This run uses the ASAP7 PDK with modified .lib files. The gates' delay, capacitance and power values were changed, so the results differ from those of the original ASAP7. The other PDK files (.lef, .gds, wire RC) are unchanged.

--- config.mk ---
export PLATFORM = asap7
export DESIGN_NAME = dmem_arbiter
export DESIGN_NICKNAME = d
export VERILOG_FILES = /design/src/rtl/dmem_pkg.sv /design/src/rtl/rr_starve_ctr.sv /design/src/rtl/dmem_arbiter.sv
export SDC_FILE = /design/constraint.sdc
export NUM_CORES = 1
export LEC_CHECK = 0
export CORE_UTILIZATION = 65
export CORNER = TC
export CTS_CLUSTER_DIAMETER = 20
export DETAILED_ROUTE_END_ITERATION = 10
export DONT_BUFFER_PORTS = 1
export PLACE_DENSITY = 0.84
export SYNTH_ARGS = -nofsm -noshare
export SYNTH_HDL_FRONTEND = slang
export SYNTH_SLANG_ARGS = --single-unit
export TC_NLDM_LIB_FILES = /design/modified/asap7sc7p5t_AO_RVT_TT_nldm_211120.lib /design/modified/asap7sc7p5t_INVBUF_RVT_TT_nldm_220122.lib /design/modified/asap7sc7p5t_OA_RVT_TT_nldm_211120.lib /design/modified/asap7sc7p5t_SIMPLE_RVT_TT_nldm_211120.lib /design/modified/asap7sc7p5t_SEQ_RVT_TT_nldm_220123.lib
--- constraint.sdc ---
# times in ps, capacitances in fF
create_clock -name clk -period 932 [get_ports clk]
set_clock_uncertainty 20 [all_clocks]
set_input_delay 186.4 -clock clk [delete_from_list [all_inputs] [get_ports clk]]
set_output_delay 186.4 -clock clk [all_outputs]
set_load 2 [all_outputs]
--- src/rtl/dmem_pkg.sv ---
// -----------------------------------------------------------------------------
// dmem_pkg
// Shared constants for the data-memory arbiter:
//   - default address/data widths
//   - requester port indices (CPU = 0, debug/DMA loader = 1)
//   - width and type of the anti-starvation counter
// -----------------------------------------------------------------------------
package dmem_pkg;

  localparam int AW_DEF   = 32;
  localparam int DW_DEF   = 32;

  localparam int PORT_CPU = 0;
  localparam int PORT_DMA = 1;
  localparam int NPORTS   = 2;

  localparam int CNT_W    = 4;
  typedef logic [CNT_W-1:0] cnt_t;

endpackage

--- src/rtl/rr_starve_ctr.sv ---
// -----------------------------------------------------------------------------
// rr_starve_ctr
// Two-port fixed-priority arbiter (CPU first) with an anti-starvation counter
// that forces a grant to the DMA port after MAX_CONSEC contended CPU wins.
// Ports:
//   clk, rst_n  : clock, asynchronous active-low reset
//   i_req_cpu   : CPU request
//   i_req_dma   : DMA/debug request
//   o_gnt_cpu   : CPU grant (combinational, forced low during reset)
//   o_gnt_dma   : DMA grant (combinational, forced low during reset)
// -----------------------------------------------------------------------------
module rr_starve_ctr
  import dmem_pkg::*;
#(
  parameter int MAX_CONSEC = 3
) (
  input  logic clk,
  input  logic rst_n,
  input  logic i_req_cpu,
  input  logic i_req_dma,
  output logic o_gnt_cpu,
  output logic o_gnt_dma
);

  localparam cnt_t MAXC = cnt_t'(MAX_CONSEC);

  cnt_t r_cnt;
  logic w_force_dma;

  // Once the CPU has won MAXC contended cycles the DMA port takes the slot.
  // MAX_CONSEC = 0 therefore hands the DMA port every contended cycle.
  assign w_force_dma = (r_cnt >= MAXC);

  // Grants are gated by rst_n so nothing reaches memory while reset is held.
  assign o_gnt_dma = rst_n & i_req_dma & (~i_req_cpu | w_force_dma);
  assign o_gnt_cpu = rst_n & i_req_cpu & ~o_gnt_dma;

  always_ff @(posedge clk or negedge rst_n) begin
    if (!rst_n) begin
      r_cnt <= '0;
    end else if (!i_req_dma || o_gnt_dma) begin
      r_cnt <= '0;
    end else if (o_gnt_cpu && (r_cnt < MAXC)) begin
      r_cnt <= r_cnt + cnt_t'(1);
    end
  end

endmodule

--- src/rtl/dmem_arbiter.sv ---
// -----------------------------------------------------------------------------
// dmem_arbiter
// Shares one single-port data memory between the CPU load/store path (port 0)
// and a debug/DMA loader (port 1). CPU has priority; the DMA port is guaranteed
// a slot after MAX_CONSEC contended cycles. Reads return one cycle after grant.
// Ports:
//   clk, rst_n                       : clock, asynchronous active-low reset
//   m0_req/we/addr/wdata             : CPU request
//   m0_gnt, m0_stall                 : CPU accepted / CPU must hold PC
//   m0_rvalid, m0_rdata              : CPU registered read response
//   m1_req/we/addr/wdata             : DMA request
//   m1_gnt, m1_rvalid, m1_rdata      : DMA grant and registered read response
//   mem_addr/mem_wdata/mem_we        : memory drive (from granted port)
//   mem_dout                         : memory combinational read data
// -----------------------------------------------------------------------------
module dmem_arbiter
  import dmem_pkg::*;
#(
  parameter int AW         = AW_DEF,
  parameter int DW         = DW_DEF,
  parameter int MAX_CONSEC = 3
) (
  input  logic          clk,
  input  logic          rst_n,
  input  logic          m0_req,
  input  logic          m0_we,
  input  logic [AW-1:0] m0_addr,
  input  logic [DW-1:0] m0_wdata,
  output logic          m0_gnt,
  output logic          m0_stall,
  output logic          m0_rvalid,
  output logic [DW-1:0] m0_rdata,
  input  logic          m1_req,
  input  logic          m1_we,
  input  logic [AW-1:0] m1_addr,
  input  logic [DW-1:0] m1_wdata,
  output logic          m1_gnt,
  output logic          m1_rvalid,
  output logic [DW-1:0] m1_rdata,
  output logic [AW-1:0] mem_addr,
  output logic [DW-1:0] mem_wdata,
  output logic          mem_we,
  input  logic [DW-1:0] mem_dout
);

  logic [NPORTS-1:0] w_gnt;
  logic              w_rd0;
  logic              w_rd1;

  rr_starve_ctr #(
    .MAX_CONSEC (MAX_CONSEC)
  ) u_arb (
    .clk       (clk),
    .rst_n     (rst_n),
    .i_req_cpu (m0_req),
    .i_req_dma (m1_req),
    .o_gnt_cpu (w_gnt[PORT_CPU]),
    .o_gnt_dma (w_gnt[PORT_DMA])
  );

  assign m0_gnt   = w_gnt[PORT_CPU];
  assign m1_gnt   = w_gnt[PORT_DMA];
  assign m0_stall = m0_req & ~m0_gnt;

  // Idle bus is driven to zero so memory sees no stray write or address.
  always_comb begin
    mem_addr  = '0;
    mem_wdata = '0;
    mem_we    = 1'b0;
    if (w_gnt[PORT_CPU]) begin
      mem_addr  = m0_addr;
      mem_wdata = m0_wdata;
      mem_we    = m0_we;
    end else if (w_gnt[PORT_DMA]) begin
      mem_addr  = m1_addr;
      mem_wdata = m1_wdata;
      mem_we    = m1_we;
    end
  end

  assign w_rd0 = m0_gnt & ~m0_we;
  assign w_rd1 = m1_gnt & ~m1_we;

  // Response registers: rvalid follows each read grant by one cycle, rdata
  // holds between responses. Reset drops any read in flight.
  always_ff @(posedge clk or negedge rst_n) begin
    if (!rst_n) begin
      m0_rvalid <= 1'b0;
      m0_rdata  <= '0;
      m1_rvalid <= 1'b0;
      m1_rdata  <= '0;
    end else begin
      m0_rvalid <= w_rd0;
      m1_rvalid <= w_rd1;
      if (w_rd0) begin
        m0_rdata <= mem_dout;
      end
      if (w_rd1) begin
        m1_rdata <= mem_dout;
      end
    end
  end

endmodule

--- asap7_excerpts/config.mk ---
# Excerpt of asap7/config.mk
# The design's config.mk overrides what is set with ?=.
export DONT_USE_CELLS          = *x1p*_ASAP7* *xp*_ASAP7*
export DONT_USE_CELLS          += SDF* ICG*
export MIN_ROUTING_LAYER       ?= M2
export MIN_CLK_ROUTING_LAYER   ?= M4
export MAX_ROUTING_LAYER       ?= M7
--- asap7_excerpts/tech.lef ---
# Excerpt of asap7/lef/asap7_tech_1x_201209.lef
LAYER M1
  TYPE ROUTING ;
  DIRECTION VERTICAL ;
  PITCH 0.036 ;
  WIDTH 0.018 ;
END M1
LAYER M2
  TYPE ROUTING ;
  DIRECTION HORIZONTAL ;
  WIDTH 0.018 ;
  PITCH 0.045 0.036 ;
END M2
LAYER M3
  TYPE ROUTING ;
  DIRECTION VERTICAL ;
  PITCH 0.036 ;
  WIDTH 0.018 ;
END M3
LAYER M4
  TYPE ROUTING ;
  DIRECTION HORIZONTAL ;
  PITCH 0.048 ;
  WIDTH 0.024 ;
END M4
LAYER M5
  TYPE ROUTING ;
  DIRECTION VERTICAL ;
  PITCH 0.048 ;
  WIDTH 0.024 ;
END M5
LAYER M6
  TYPE ROUTING ;
  DIRECTION HORIZONTAL ;
  PITCH 0.064 ;
  WIDTH 0.032 ;
END M6
LAYER M7
  TYPE ROUTING ;
  DIRECTION VERTICAL ;
  PITCH 0.064 ;
  WIDTH 0.032 ;
  TYPE ROUTING ;
  DIRECTION VERTICAL ;
END M7
# Excerpt of asap7/lef/asap7sc7p5t_28_R_1x_220121a.lef
SITE asap7sc7p5t
  CLASS CORE ;
  SIZE 0.054 BY 0.270 ;
END asap7sc7p5t
--- asap7_excerpts/setRC.tcl ---
# Excerpt of asap7/setRC.tcl
# Resistance in kohm and capacitance in fF, per um of wire. Final timing uses extracted values instead.
set_layer_rc -layer M2 -resistance 4.62311E-02 -capacitance 1.84542E-01
set_layer_rc -layer M3 -resistance 3.63251E-02 -capacitance 1.53955E-01
set_layer_rc -layer M4 -resistance 2.03083E-02 -capacitance 1.89434E-01
set_layer_rc -layer M5 -resistance 1.93005E-02 -capacitance 1.71593E-01
set_layer_rc -layer M6 -resistance 1.18619E-02 -capacitance 1.76146E-01
set_layer_rc -layer M7 -resistance 1.25311E-02 -capacitance 1.47030E-01
set_wire_rc -signal -resistance 3.23151E-02 -capacitance 1.73323E-01
set_wire_rc -clock -resistance 5.13971E-02 -capacitance 1.44549E-01
--- asap7_excerpts/modified/cells.lib ---
/* modified .lib: these are not the original PDK's values */
/* Excerpt of the modified library that the flow read. Cells: for some kinds of gate, the type with
   the most total area after synthesis. Some cells of the worst setup path after synthesis are
   included. Some of that path's arcs have their delay table, with only the index points near the
   path's slews and loads. Of an arc's conditions, only those that set its delay on the path are
   kept. The other tables are samples, cut to their first index points. All files have the units and
   conditions of the first. Everything else is left out. */
/* /design/modified/asap7sc7p5t_AO_RVT_TT_nldm_211120.lib (modified) */
library (asap7sc7p5t_AO_RVT_TT_nldm_211120) {
  delay_model : table_lookup;
  capacitive_load_unit (1,ff);
  leakage_power_unit : "1pW";
  time_unit : "1ps";
  voltage_unit : "1V";
  nom_voltage : 0.7;
  lu_table_template (delay_template_7x7_x1) {
    variable_1 : input_net_transition;
    variable_2 : total_output_net_capacitance;
  }
  power_lut_template (power_template_7x7_x1) {
    variable_1 : input_transition_time;
    variable_2 : total_output_net_capacitance;
  }
  cell (AO21x1_ASAP7_75t_R) {
    area : 0.08748;
    leakage_power () {
      value : 163.8;
    }
    pin (Y) {
      direction : output;
      function : "(A1 * A2) + (B)";
      max_capacitance : 46.08;
      timing () {
        related_pin : "A1";
        timing_sense : positive_unate;
        timing_type : combinational;
        cell_fall (delay_template_7x7_x1) {
          index_1 ("10, 20, 40");
          index_2 ("0.72, 1.44");
          values ( \
            "23.7087, 27.1154", \
            "27.3586, 30.7521", \
            "33.51, 37.019" \
          );
        }
      }
      internal_power () {
        related_pin : "B";
        when : "(!A1 * !A2)";
        rise_power (power_template_7x7_x1) {
          index_1 ("5, 10, 20");
          index_2 ("0.72, 1.44");
          values ( \
            "0.171822, 0.178714", \
            "0.16475, 0.171253", \
            "0.157821, 0.163301" \
          );
        }
      }
    }
    pin (A1) {
      direction : input;
      capacitance : 0.628308;
    }
    pin (A2) {
      direction : input;
      capacitance : 0.644123;
    }
    pin (B) {
      direction : input;
      capacitance : 0.644933;
    }
  }
  cell (AO21x2_ASAP7_75t_R) {
    area : 0.10206;
    pin (Y) {
      direction : output;
      function : "(A1 * A2) + (B)";
      max_capacitance : 92.16;
      timing () {
        related_pin : "B";
        timing_sense : positive_unate;
        timing_type : combinational;
        when : "(!A1 * A2)";
        cell_fall (delay_template_7x7_x1) {
          index_1 ("10, 20");
          index_2 ("1.44, 2.88");
          values ( \
            "29.825, 33.7259", \
            "32.6921, 36.6199" \
          );
        }
      }
    }
    pin (A1) {
      direction : input;
      capacitance : 0.628663;
    }
    pin (A2) {
      direction : input;
      capacitance : 0.646134;
    }
    pin (B) {
      direction : input;
      capacitance : 0.646864;
    }
  }
}
/* /design/modified/asap7sc7p5t_INVBUF_RVT_TT_nldm_220122.lib (modified) */
library (asap7sc7p5t_INVBUF_RVT_TT_nldm_211120) {
  lu_table_template (delay_template_7x7_x1) {
    variable_1 : input_net_transition;
    variable_2 : total_output_net_capacitance;
  }
  cell (BUFx12f_ASAP7_75t_R) {
    area : 0.26244;
    pin (Y) {
      direction : output;
      function : "A";
      max_capacitance : 368.64;
      timing () {
        related_pin : "A";
        timing_sense : positive_unate;
        timing_type : combinational;
        cell_fall (delay_template_7x7_x1) {
          index_1 ("10, 20, 40");
          index_2 ("5.76, 11.52, 23.04");
          values ( \
            "21.202, 23.9713, 28.601", \
            "25.2983, 28.0574, 32.6551", \
            "32.2789, 35.1291, 39.8538" \
          );
        }
      }
    }
    pin (A) {
      direction : input;
      capacitance : 2.20231;
    }
  }
  cell (BUFx2_ASAP7_75t_R) {
    area : 0.0729;
    leakage_power () {
      value : 154.161;
    }
    pin (Y) {
      direction : output;
      function : "A";
      max_capacitance : 92.16;
    }
    pin (A) {
      direction : input;
      capacitance : 0.502222;
    }
  }
  cell (BUFx6f_ASAP7_75t_R) {
    area : 0.1458;
    pin (Y) {
      direction : output;
      function : "A";
      max_capacitance : 184.32;
      timing () {
        related_pin : "A";
        timing_sense : positive_unate;
        timing_type : combinational;
        cell_fall (delay_template_7x7_x1) {
          index_1 ("10, 20");
          index_2 ("5.76, 11.52");
          values ( \
            "23.3254, 27.7332", \
            "27.4703, 31.8786" \
          );
        }
      }
    }
    pin (A) {
      direction : input;
      capacitance : 1.1307;
    }
  }
  cell (INVx1_ASAP7_75t_R) {
    area : 0.04374;
    leakage_power () {
      value : 70.5991;
    }
    pin (Y) {
      direction : output;
      function : "!A";
      max_capacitance : 46.08;
      timing () {
        related_pin : "A";
        timing_sense : negative_unate;
        timing_type : combinational;
        cell_rise (delay_template_7x7_x1) {
          index_1 ("5, 10, 20");
          index_2 ("0.72, 1.44");
          values ( \
            "6.35458, 9.05395", \
            "8.00341, 10.6866", \
            "10.6657, 14.0471" \
          );
        }
      }
    }
    pin (A) {
      direction : input;
      capacitance : 0.781109;
    }
  }
}
/* /design/modified/asap7sc7p5t_OA_RVT_TT_nldm_211120.lib (modified) */
library (asap7sc7p5t_OA_RVT_TT_nldm_211120) {
  lu_table_template (delay_template_7x7_x1) {
    variable_1 : input_net_transition;
    variable_2 : total_output_net_capacitance;
  }
  cell (OA21x2_ASAP7_75t_R) {
    area : 0.10206;
    leakage_power () {
      value : 334.305;
    }
    pin (Y) {
      direction : output;
      function : "(A1 * B) + (A2 * B)";
      max_capacitance : 92.16;
      timing () {
        related_pin : "A1";
        timing_sense : positive_unate;
        timing_type : combinational;
        cell_rise (delay_template_7x7_x1) {
          index_1 ("5, 10");
          index_2 ("1.44, 2.88");
          values ( \
            "31.973, 37.5633", \
            "34.2784, 39.8649" \
          );
        }
      }
    }
    pin (A1) {
      direction : input;
      capacitance : 0.660074;
    }
    pin (A2) {
      direction : input;
      capacitance : 0.69602;
    }
    pin (B) {
      direction : input;
      capacitance : 0.681458;
    }
  }
}
/* /design/modified/asap7sc7p5t_SIMPLE_RVT_TT_nldm_211120.lib (modified) */
library (asap7sc7p5t_SIMPLE_RVT_TT_nldm_211120) {
  lu_table_template (delay_template_7x7_x1) {
    variable_1 : input_net_transition;
    variable_2 : total_output_net_capacitance;
  }
  power_lut_template (power_template_7x7_x1) {
    variable_1 : input_transition_time;
    variable_2 : total_output_net_capacitance;
  }
  cell (AND3x1_ASAP7_75t_R) {
    area : 0.08748;
    leakage_power () {
      value : 214.619;
    }
    pin (Y) {
      direction : output;
      function : "(A * B * C)";
      max_capacitance : 46.08;
      internal_power () {
        related_pin : "C";
        rise_power (power_template_7x7_x1) {
          index_1 ("5, 10, 20");
          index_2 ("0.72, 1.44");
          values ( \
            "0.120187, 0.12543", \
            "0.116235, 0.121238", \
            "0.110408, 0.114947" \
          );
        }
      }
    }
    pin (A) {
      direction : input;
      capacitance : 0.737194;
    }
    pin (B) {
      direction : input;
      capacitance : 0.691269;
    }
    pin (C) {
      direction : input;
      capacitance : 0.690362;
    }
  }
  cell (AND3x4_ASAP7_75t_R) {
    area : 0.20412;
    pin (Y) {
      direction : output;
      function : "(A * B * C)";
      max_capacitance : 184.32;
      timing () {
        related_pin : "C";
        timing_sense : positive_unate;
        timing_type : combinational;
        cell_fall (delay_template_7x7_x1) {
          index_1 ("5, 10");
          index_2 ("2.88, 5.76, 11.52");
          values ( \
            "37.1127, 41.8562, 49.6128", \
            "39.3691, 44.1138, 51.9087" \
          );
        }
      }
    }
    pin (A) {
      direction : input;
      capacitance : 1.24364;
    }
    pin (B) {
      direction : input;
      capacitance : 1.19105;
    }
    pin (C) {
      direction : input;
      capacitance : 1.23099;
    }
  }
  cell (NAND2x1_ASAP7_75t_R) {
    area : 0.08748;
    leakage_power () {
      value : 211.666;
    }
    pin (Y) {
      direction : output;
      function : "(!A) + (!B)";
      max_capacitance : 46.08;
      timing () {
        related_pin : "A";
        timing_sense : negative_unate;
        timing_type : combinational;
        cell_rise (delay_template_7x7_x1) {
          index_1 ("5, 10");
          index_2 ("0.72, 1.44");
          values ( \
            "12.7638, 16.4098", \
            "14.8738, 18.6394" \
          );
        }
      }
    }
    pin (A) {
      direction : input;
      capacitance : 1.11891;
    }
    pin (B) {
      direction : input;
      capacitance : 1.11907;
    }
  }
  cell (NOR2x1_ASAP7_75t_R) {
    area : 0.08748;
    leakage_power () {
      value : 90.2691;
    }
    pin (Y) {
      direction : output;
      function : "(!A * !B)";
      max_capacitance : 46.08;
      timing () {
        related_pin : "A";
        timing_sense : negative_unate;
        timing_type : combinational;
        cell_rise (delay_template_7x7_x1) {
          index_1 ("5, 10, 20");
          index_2 ("0.72, 1.44, 2.88");
          values ( \
            "8.35653, 10.8827, 15.8593", \
            "9.71036, 12.2565, 17.2589", \
            "11.8598, 14.693, 19.7223" \
          );
        }
      }
    }
    pin (A) {
      direction : input;
      capacitance : 1.41192;
    }
    pin (B) {
      direction : input;
      capacitance : 1.43422;
    }
  }
  cell (OR2x2_ASAP7_75t_R) {
    area : 0.08748;
    leakage_power () {
      value : 213.264;
    }
    pin (Y) {
      direction : output;
      function : "(A) + (B)";
      max_capacitance : 92.16;
      timing () {
        related_pin : "A";
        timing_sense : positive_unate;
        timing_type : combinational;
        cell_rise (delay_template_7x7_x1) {
          index_1 ("5, 10");
          index_2 ("1.44, 2.88");
          values ( \
            "18.6901, 22.0981", \
            "20.4722, 23.8963" \
          );
        }
      }
    }
    pin (A) {
      direction : input;
      capacitance : 0.628329;
    }
    pin (B) {
      direction : input;
      capacitance : 0.645747;
    }
  }
  cell (TIEHIx1_ASAP7_75t_R) {
    area : 0.04374;
    leakage_power () {
      value : 0.964516;
    }
    pin (H) {
      direction : output;
      function : "1";
    }
  }
}
/* /design/modified/asap7sc7p5t_SEQ_RVT_TT_nldm_220123.lib (modified) */
library (asap7sc7p5t_SEQ_RVT_TT_nldm_220123) {
  lu_table_template (delay_template_7x7) {
    variable_1 : input_net_transition;
    variable_2 : total_output_net_capacitance;
  }
  power_lut_template (passive_power_template_7x1) {
    variable_1 : input_transition_time;
  }
  cell (DFFASRHQNx1_ASAP7_75t_R) {
    area : 0.37908;
    leakage_power () {
      value : 516.513;
    }
    pin (QN) {
      direction : output;
      function : "IQN";
      max_capacitance : 46.08;
      timing () {
        related_pin : "CLK";
        timing_sense : non_unate;
        timing_type : rising_edge;
        cell_rise (delay_template_7x7) {
          index_1 ("5, 10");
          index_2 ("0.72, 1.44, 2.88");
          values ( \
            "50.7731, 55.9079, 64.3516", \
            "52.4806, 57.6136, 66.0631" \
          );
        }
      }
    }
    pin (CLK) {
      direction : input;
      capacitance : 0.546221;
      internal_power () {
        when : "(!D * !RESETN * !SETN * !QN)";
        rise_power (passive_power_template_7x1) {
          index_1 ("5, 10, 20");
          values ( \
            "0.437903, 0.433137, 0.425134" \
          );
        }
      }
    }
    pin (D) {
      direction : input;
      capacitance : 0.662781;
    }
    pin (RESETN) {
      direction : input;
      capacitance : 0.872952;
    }
    pin (SETN) {
      direction : input;
      capacitance : 1.27375;
    }
    ff (IQN,IQNN) {
      clear : "!SETN";
      clocked_on : "CLK";
      next_state : "!D";
      preset : "!RESETN";
    }
  }
}
# results with the modified .lib
# The excerpt's cells in the synthesized netlist
[synth_cells_by_type]
columns = ["lib_cell", "n", "area_um2"]
rows = [
  ["DFFASRHQNx1", 70, 26.536],
  ["AO21x1", 111, 9.710],
  ["AND3x1", 97, 8.486],
  ["INVx1", 72, 3.149],
  ["AO21x2", 19, 1.939],
  ["BUFx2", 16, 1.166],
  ["BUFx12f", 3, 0.787],
  ["BUFx6f", 5, 0.729],
  ["OA21x2", 4, 0.408],
  ["NOR2x1", 3, 0.262],
  ["OR2x2", 3, 0.262],
  ["AND3x4", 1, 0.204],
  ["NAND2x1", 2, 0.175],
  ["TIEHIx1", 1, 0.044],
  ["types not in the excerpt (9)", 55, 5.176],
  ["total", 462, 59.034],
]

# Cell delays on the worst setup path before layout
# OpenSTA, ideal clock, no wires.
[synth_path_start]
kind = "input-to-output"
port_arrival_ps = 186.4
[synth_path_arcs]
columns = ["lib_cell", "arc", "edge_in_out", "in_slew_ps", "load_fF", "arc_delay_ps"]
rows = [
  ["AND3x4", "C -> Y", "fall -> fall", 0.0, 4.75, 37.9],
  ["AO21x1", "A1 -> Y", "fall -> fall", 20.5, 1.13, 29.4],
  ["BUFx6f", "A -> Y", "fall -> fall", 14.1, 9.93, 28.2],
  ["BUFx12f", "A -> Y", "fall -> fall", 18.7, 9.76, 26.7],
  ["BUFx12f", "A -> Y", "fall -> fall", 13.1, 6.76, 23.0],
  ["AND3x1", "B -> Y", "fall -> fall", 10.8, 0.65, 22.1],
  ["AO21x2", "B -> Y", "fall -> fall", 11.4, 2.00, 31.7],
]
[synth_capture]
arrival_ps = 385.5
t_required_ps = 725.6
path_slack_ps = 340.1

# results with the modified .lib
==> flow_summary.json <==
{
  "status": "finished clean",
  "dieArea_um2": 132.9,
  "syn_area_um2": 59.03,
  "grt_pass1_wl_um": 2372,
  "worstSetupStartpointType": "primary input",
  "power.density_nw_per_um2": 4808,
  "drt_iter0_drc": 121,
  "synth-seq-area-share_pct": 44.95,
  "wirelength_um": 1651,
  "grt_usage_pct": 14.33,
  "synth-warning-count": 1,
  "fin_crit_ps": 733.5,
  "peakVddDrop_mv": 1.551,
  "maxSlewViolCount": 0,
  "cp_max_fo": 78,
  "synth_cells": 462,
  "max_cap_violations": 0,
  "avgSynthCellArea_um2": 0.1278,
  "rows": 35,
  "cts_sinks": 70,
  "setup-violations-final": 0,
  "portBuffers": 0,
  "grt_max_degree": 79,
  "cts_tree": "done",
  "p_leak_nw": 68.88,
  "ctsLongestPathBuffers": 2,
  "tns_ps": 0,
  "max_slew.worst_pin.slew_ps": 274.1,
  "wl_per_cell_um": 2.842,
  "diodes": 0,
  "worst_setup_path_end_kind": "output pin",
  "first_global_vias": 4168,
  "synth_seq_cells": 70,
  "clock_latency_ps": 76,
  "cts-hold-fix-buffers": 0,
  "period_share_pct": 78.70,
  "num_io_pins": 300,
  "cts_resized": 0,
  "drtAntennaViolNets": 0,
  "nNetsFinal": 673,
  "htreeDepth": 3,
  "vias": 4487,
  "syn_to_final_growth_pct": 4.841,
  "dr.pass1.iters": 5,
  "total_power_mw": 0.2976,
  "required_ps": 726,
  "die_w_um": 11.53,
  "post-cts-setup-buffer-count": 0,
  "routed_via_density": 7.723,
  "final_layout_size_suffix_gt1_share_pct": 16.44,
  "hold_class": "reg -> reg",
  "grt-ovfl-total": 0,
  "start_util_pct": 65.73,
  "dieHeight_um": 11.53,
  "relSlewSlack_pct": 14.34,
  "hold_viol_final": 0,
  "gp_congestion": 0.6673,
  "rsz0062_at_grt": "no",
  "drc": 0,
  "critPathKind": "in -> out",
  "dp_hpwl_um": 1285,
  "timing.fmax_ghz": 1.363,
  "path_clk_slew_ps": 43,
  "cts_buffers": 9,
  "synth_cell_type_count": 23,
  "arrival_ps": 527,
  "cts-root-buf": "BUFx2",
  "core_um2": 89.81
}
## report_power, final
part           internal, mW  switching (mW)
clock                0.0290          0.0338
combinational        0.0392          0.0428
sequential            0.147         0.00562
## registers in the layout, summed over array words and instances (netlist names)
| name | count |
|---|---|
| m1_rdata | 32 |
| m0_rvalid | 1 |
| u_arb.r_cnt | 4 |
| m1_rvalid | 1 |
| m0_rdata | 32 |
## worst paths after layout
check	slack, ps	start	to	cells after the start
max	199	rst_n	mem_addr[15]	4
min reg2reg	39	u_arb.r_cnt[3]$_DFFE_PN0P_	u_arb.r_cnt[3]$_DFFE_PN0P_	1
min in group asynchronous	57	rst_n	m1_rdata[5]$_DFFE_PN0P_	0
max in group asynchronous	786	rst_n	m0_rdata[11]$_DFFE_PN0P_	0
min	39	u_arb.r_cnt[3]$_DFFE_PN0P_	u_arb.r_cnt[3]$_DFFE_PN0P_	1
max reg2reg	417	u_arb.r_cnt[2]$_DFFE_PN0P_	m0_rdata[7]$_DFFE_PN0P_	5
## critical path, stage by stage
cell	delay, ps
NAND2x1	45
AO21x2	57
INVx2	79
AO21x2	74
## cells in the final DEF, fill, tap and decap left out, drive strengths merged
cell type and n:
DFFASRHQN 70, INV 76, BUF 16, AOI21 2, NOR2 3, AO21 130, TIEHI 70, AND4 1
AO211 1, AND2 34, AND3 98, OA21 4, OR2 3, NAND2 3
## stage by stage
step,instance area [um^2],hold WS (ps),util [%],setup slack (ps),instances
CTS,61.89,39.18,68.91,245.5,581
global route,61.89,42.06,68.91,196.9,581
global placement,60.46,41.42,67.32,252.3,566
floorplan,62.05,39.36,-,340.1,531
finish,61.89,39.21,68.91,198.5,581
detailed placement,60.46,41.70,67.32,245.8,566
## layout make-up
| type | count | area [um^2] |
|---|---|---|
| flip-flops and latches | 70 | 26.54 |
| clock inverters | 3 | 0.2041 |
| tie cells | 70 | 3.062 |
| well taps | 70 | 2.041 |
| clock buffers | 12 | 1.225 |
| multi-input cells | 279 | 25.21 |
| repair buffers | 4 | 0.4082 |
| inverters | 73 | 3.208 |
| fillers | 512 | 27.92 |
## kinds of logic (layout without fill, tap and decap cells)
kind of cell	count (synthesis)	count (layout)	synth area share, %
compound gates	137	137	21.22
other cells	1	70	0.07409
flops	70	70	44.95
buf+inv	112	92	12.30
simple gates	142	142	21.46
## layer usage
metal  vias up  track usage (%)  share of wire (%)  routed length, um
M5           0            7.990                9.6                159
M7           -                0                  0                  0
M4         179            12.14                 21                347
M6           0                0                  0                  0
M2        2205            25.25                 25                418
M1        1533                -                  -                  -
M3         570            26.34                 44                726
## synth_stat cells
| library cell | number | area, um^2 |
|---|---|---|
| BUFx3 | 13 | 1.137 |
| OA21x2 | 4 | 0.4082 |
| AND3x4 | 1 | 0.2041 |
| AO211x2 | 1 | 0.2333 |
| NAND2x1 | 2 | 0.1750 |
| AND3x1 | 97 | 8.486 |
| AND4x1 | 1 | 0.1021 |
| BUFx4f | 2 | 0.2333 |
| AOI21x1 | 2 | 0.2333 |
| TIEHIx1 | 1 | 0.04374 |
| INVx2 | 1 | 0.05832 |
| NAND2x2 | 1 | 0.1458 |
| BUFx12f | 3 | 0.7873 |
| INVx1 | 72 | 3.149 |
| AND2x4 | 1 | 0.1458 |
| AND2x2 | 33 | 2.887 |
| AO21x1 | 111 | 9.710 |
| BUFx2 | 16 | 1.166 |
| NOR2x1 | 3 | 0.2624 |
| AO21x2 | 19 | 1.939 |
| BUFx6f | 5 | 0.7290 |
| OR2x2 | 3 | 0.2624 |
| DFFASRHQNx1 | 70 | 26.54 |
Note: power is estimated with default switching activity, not from simulation.
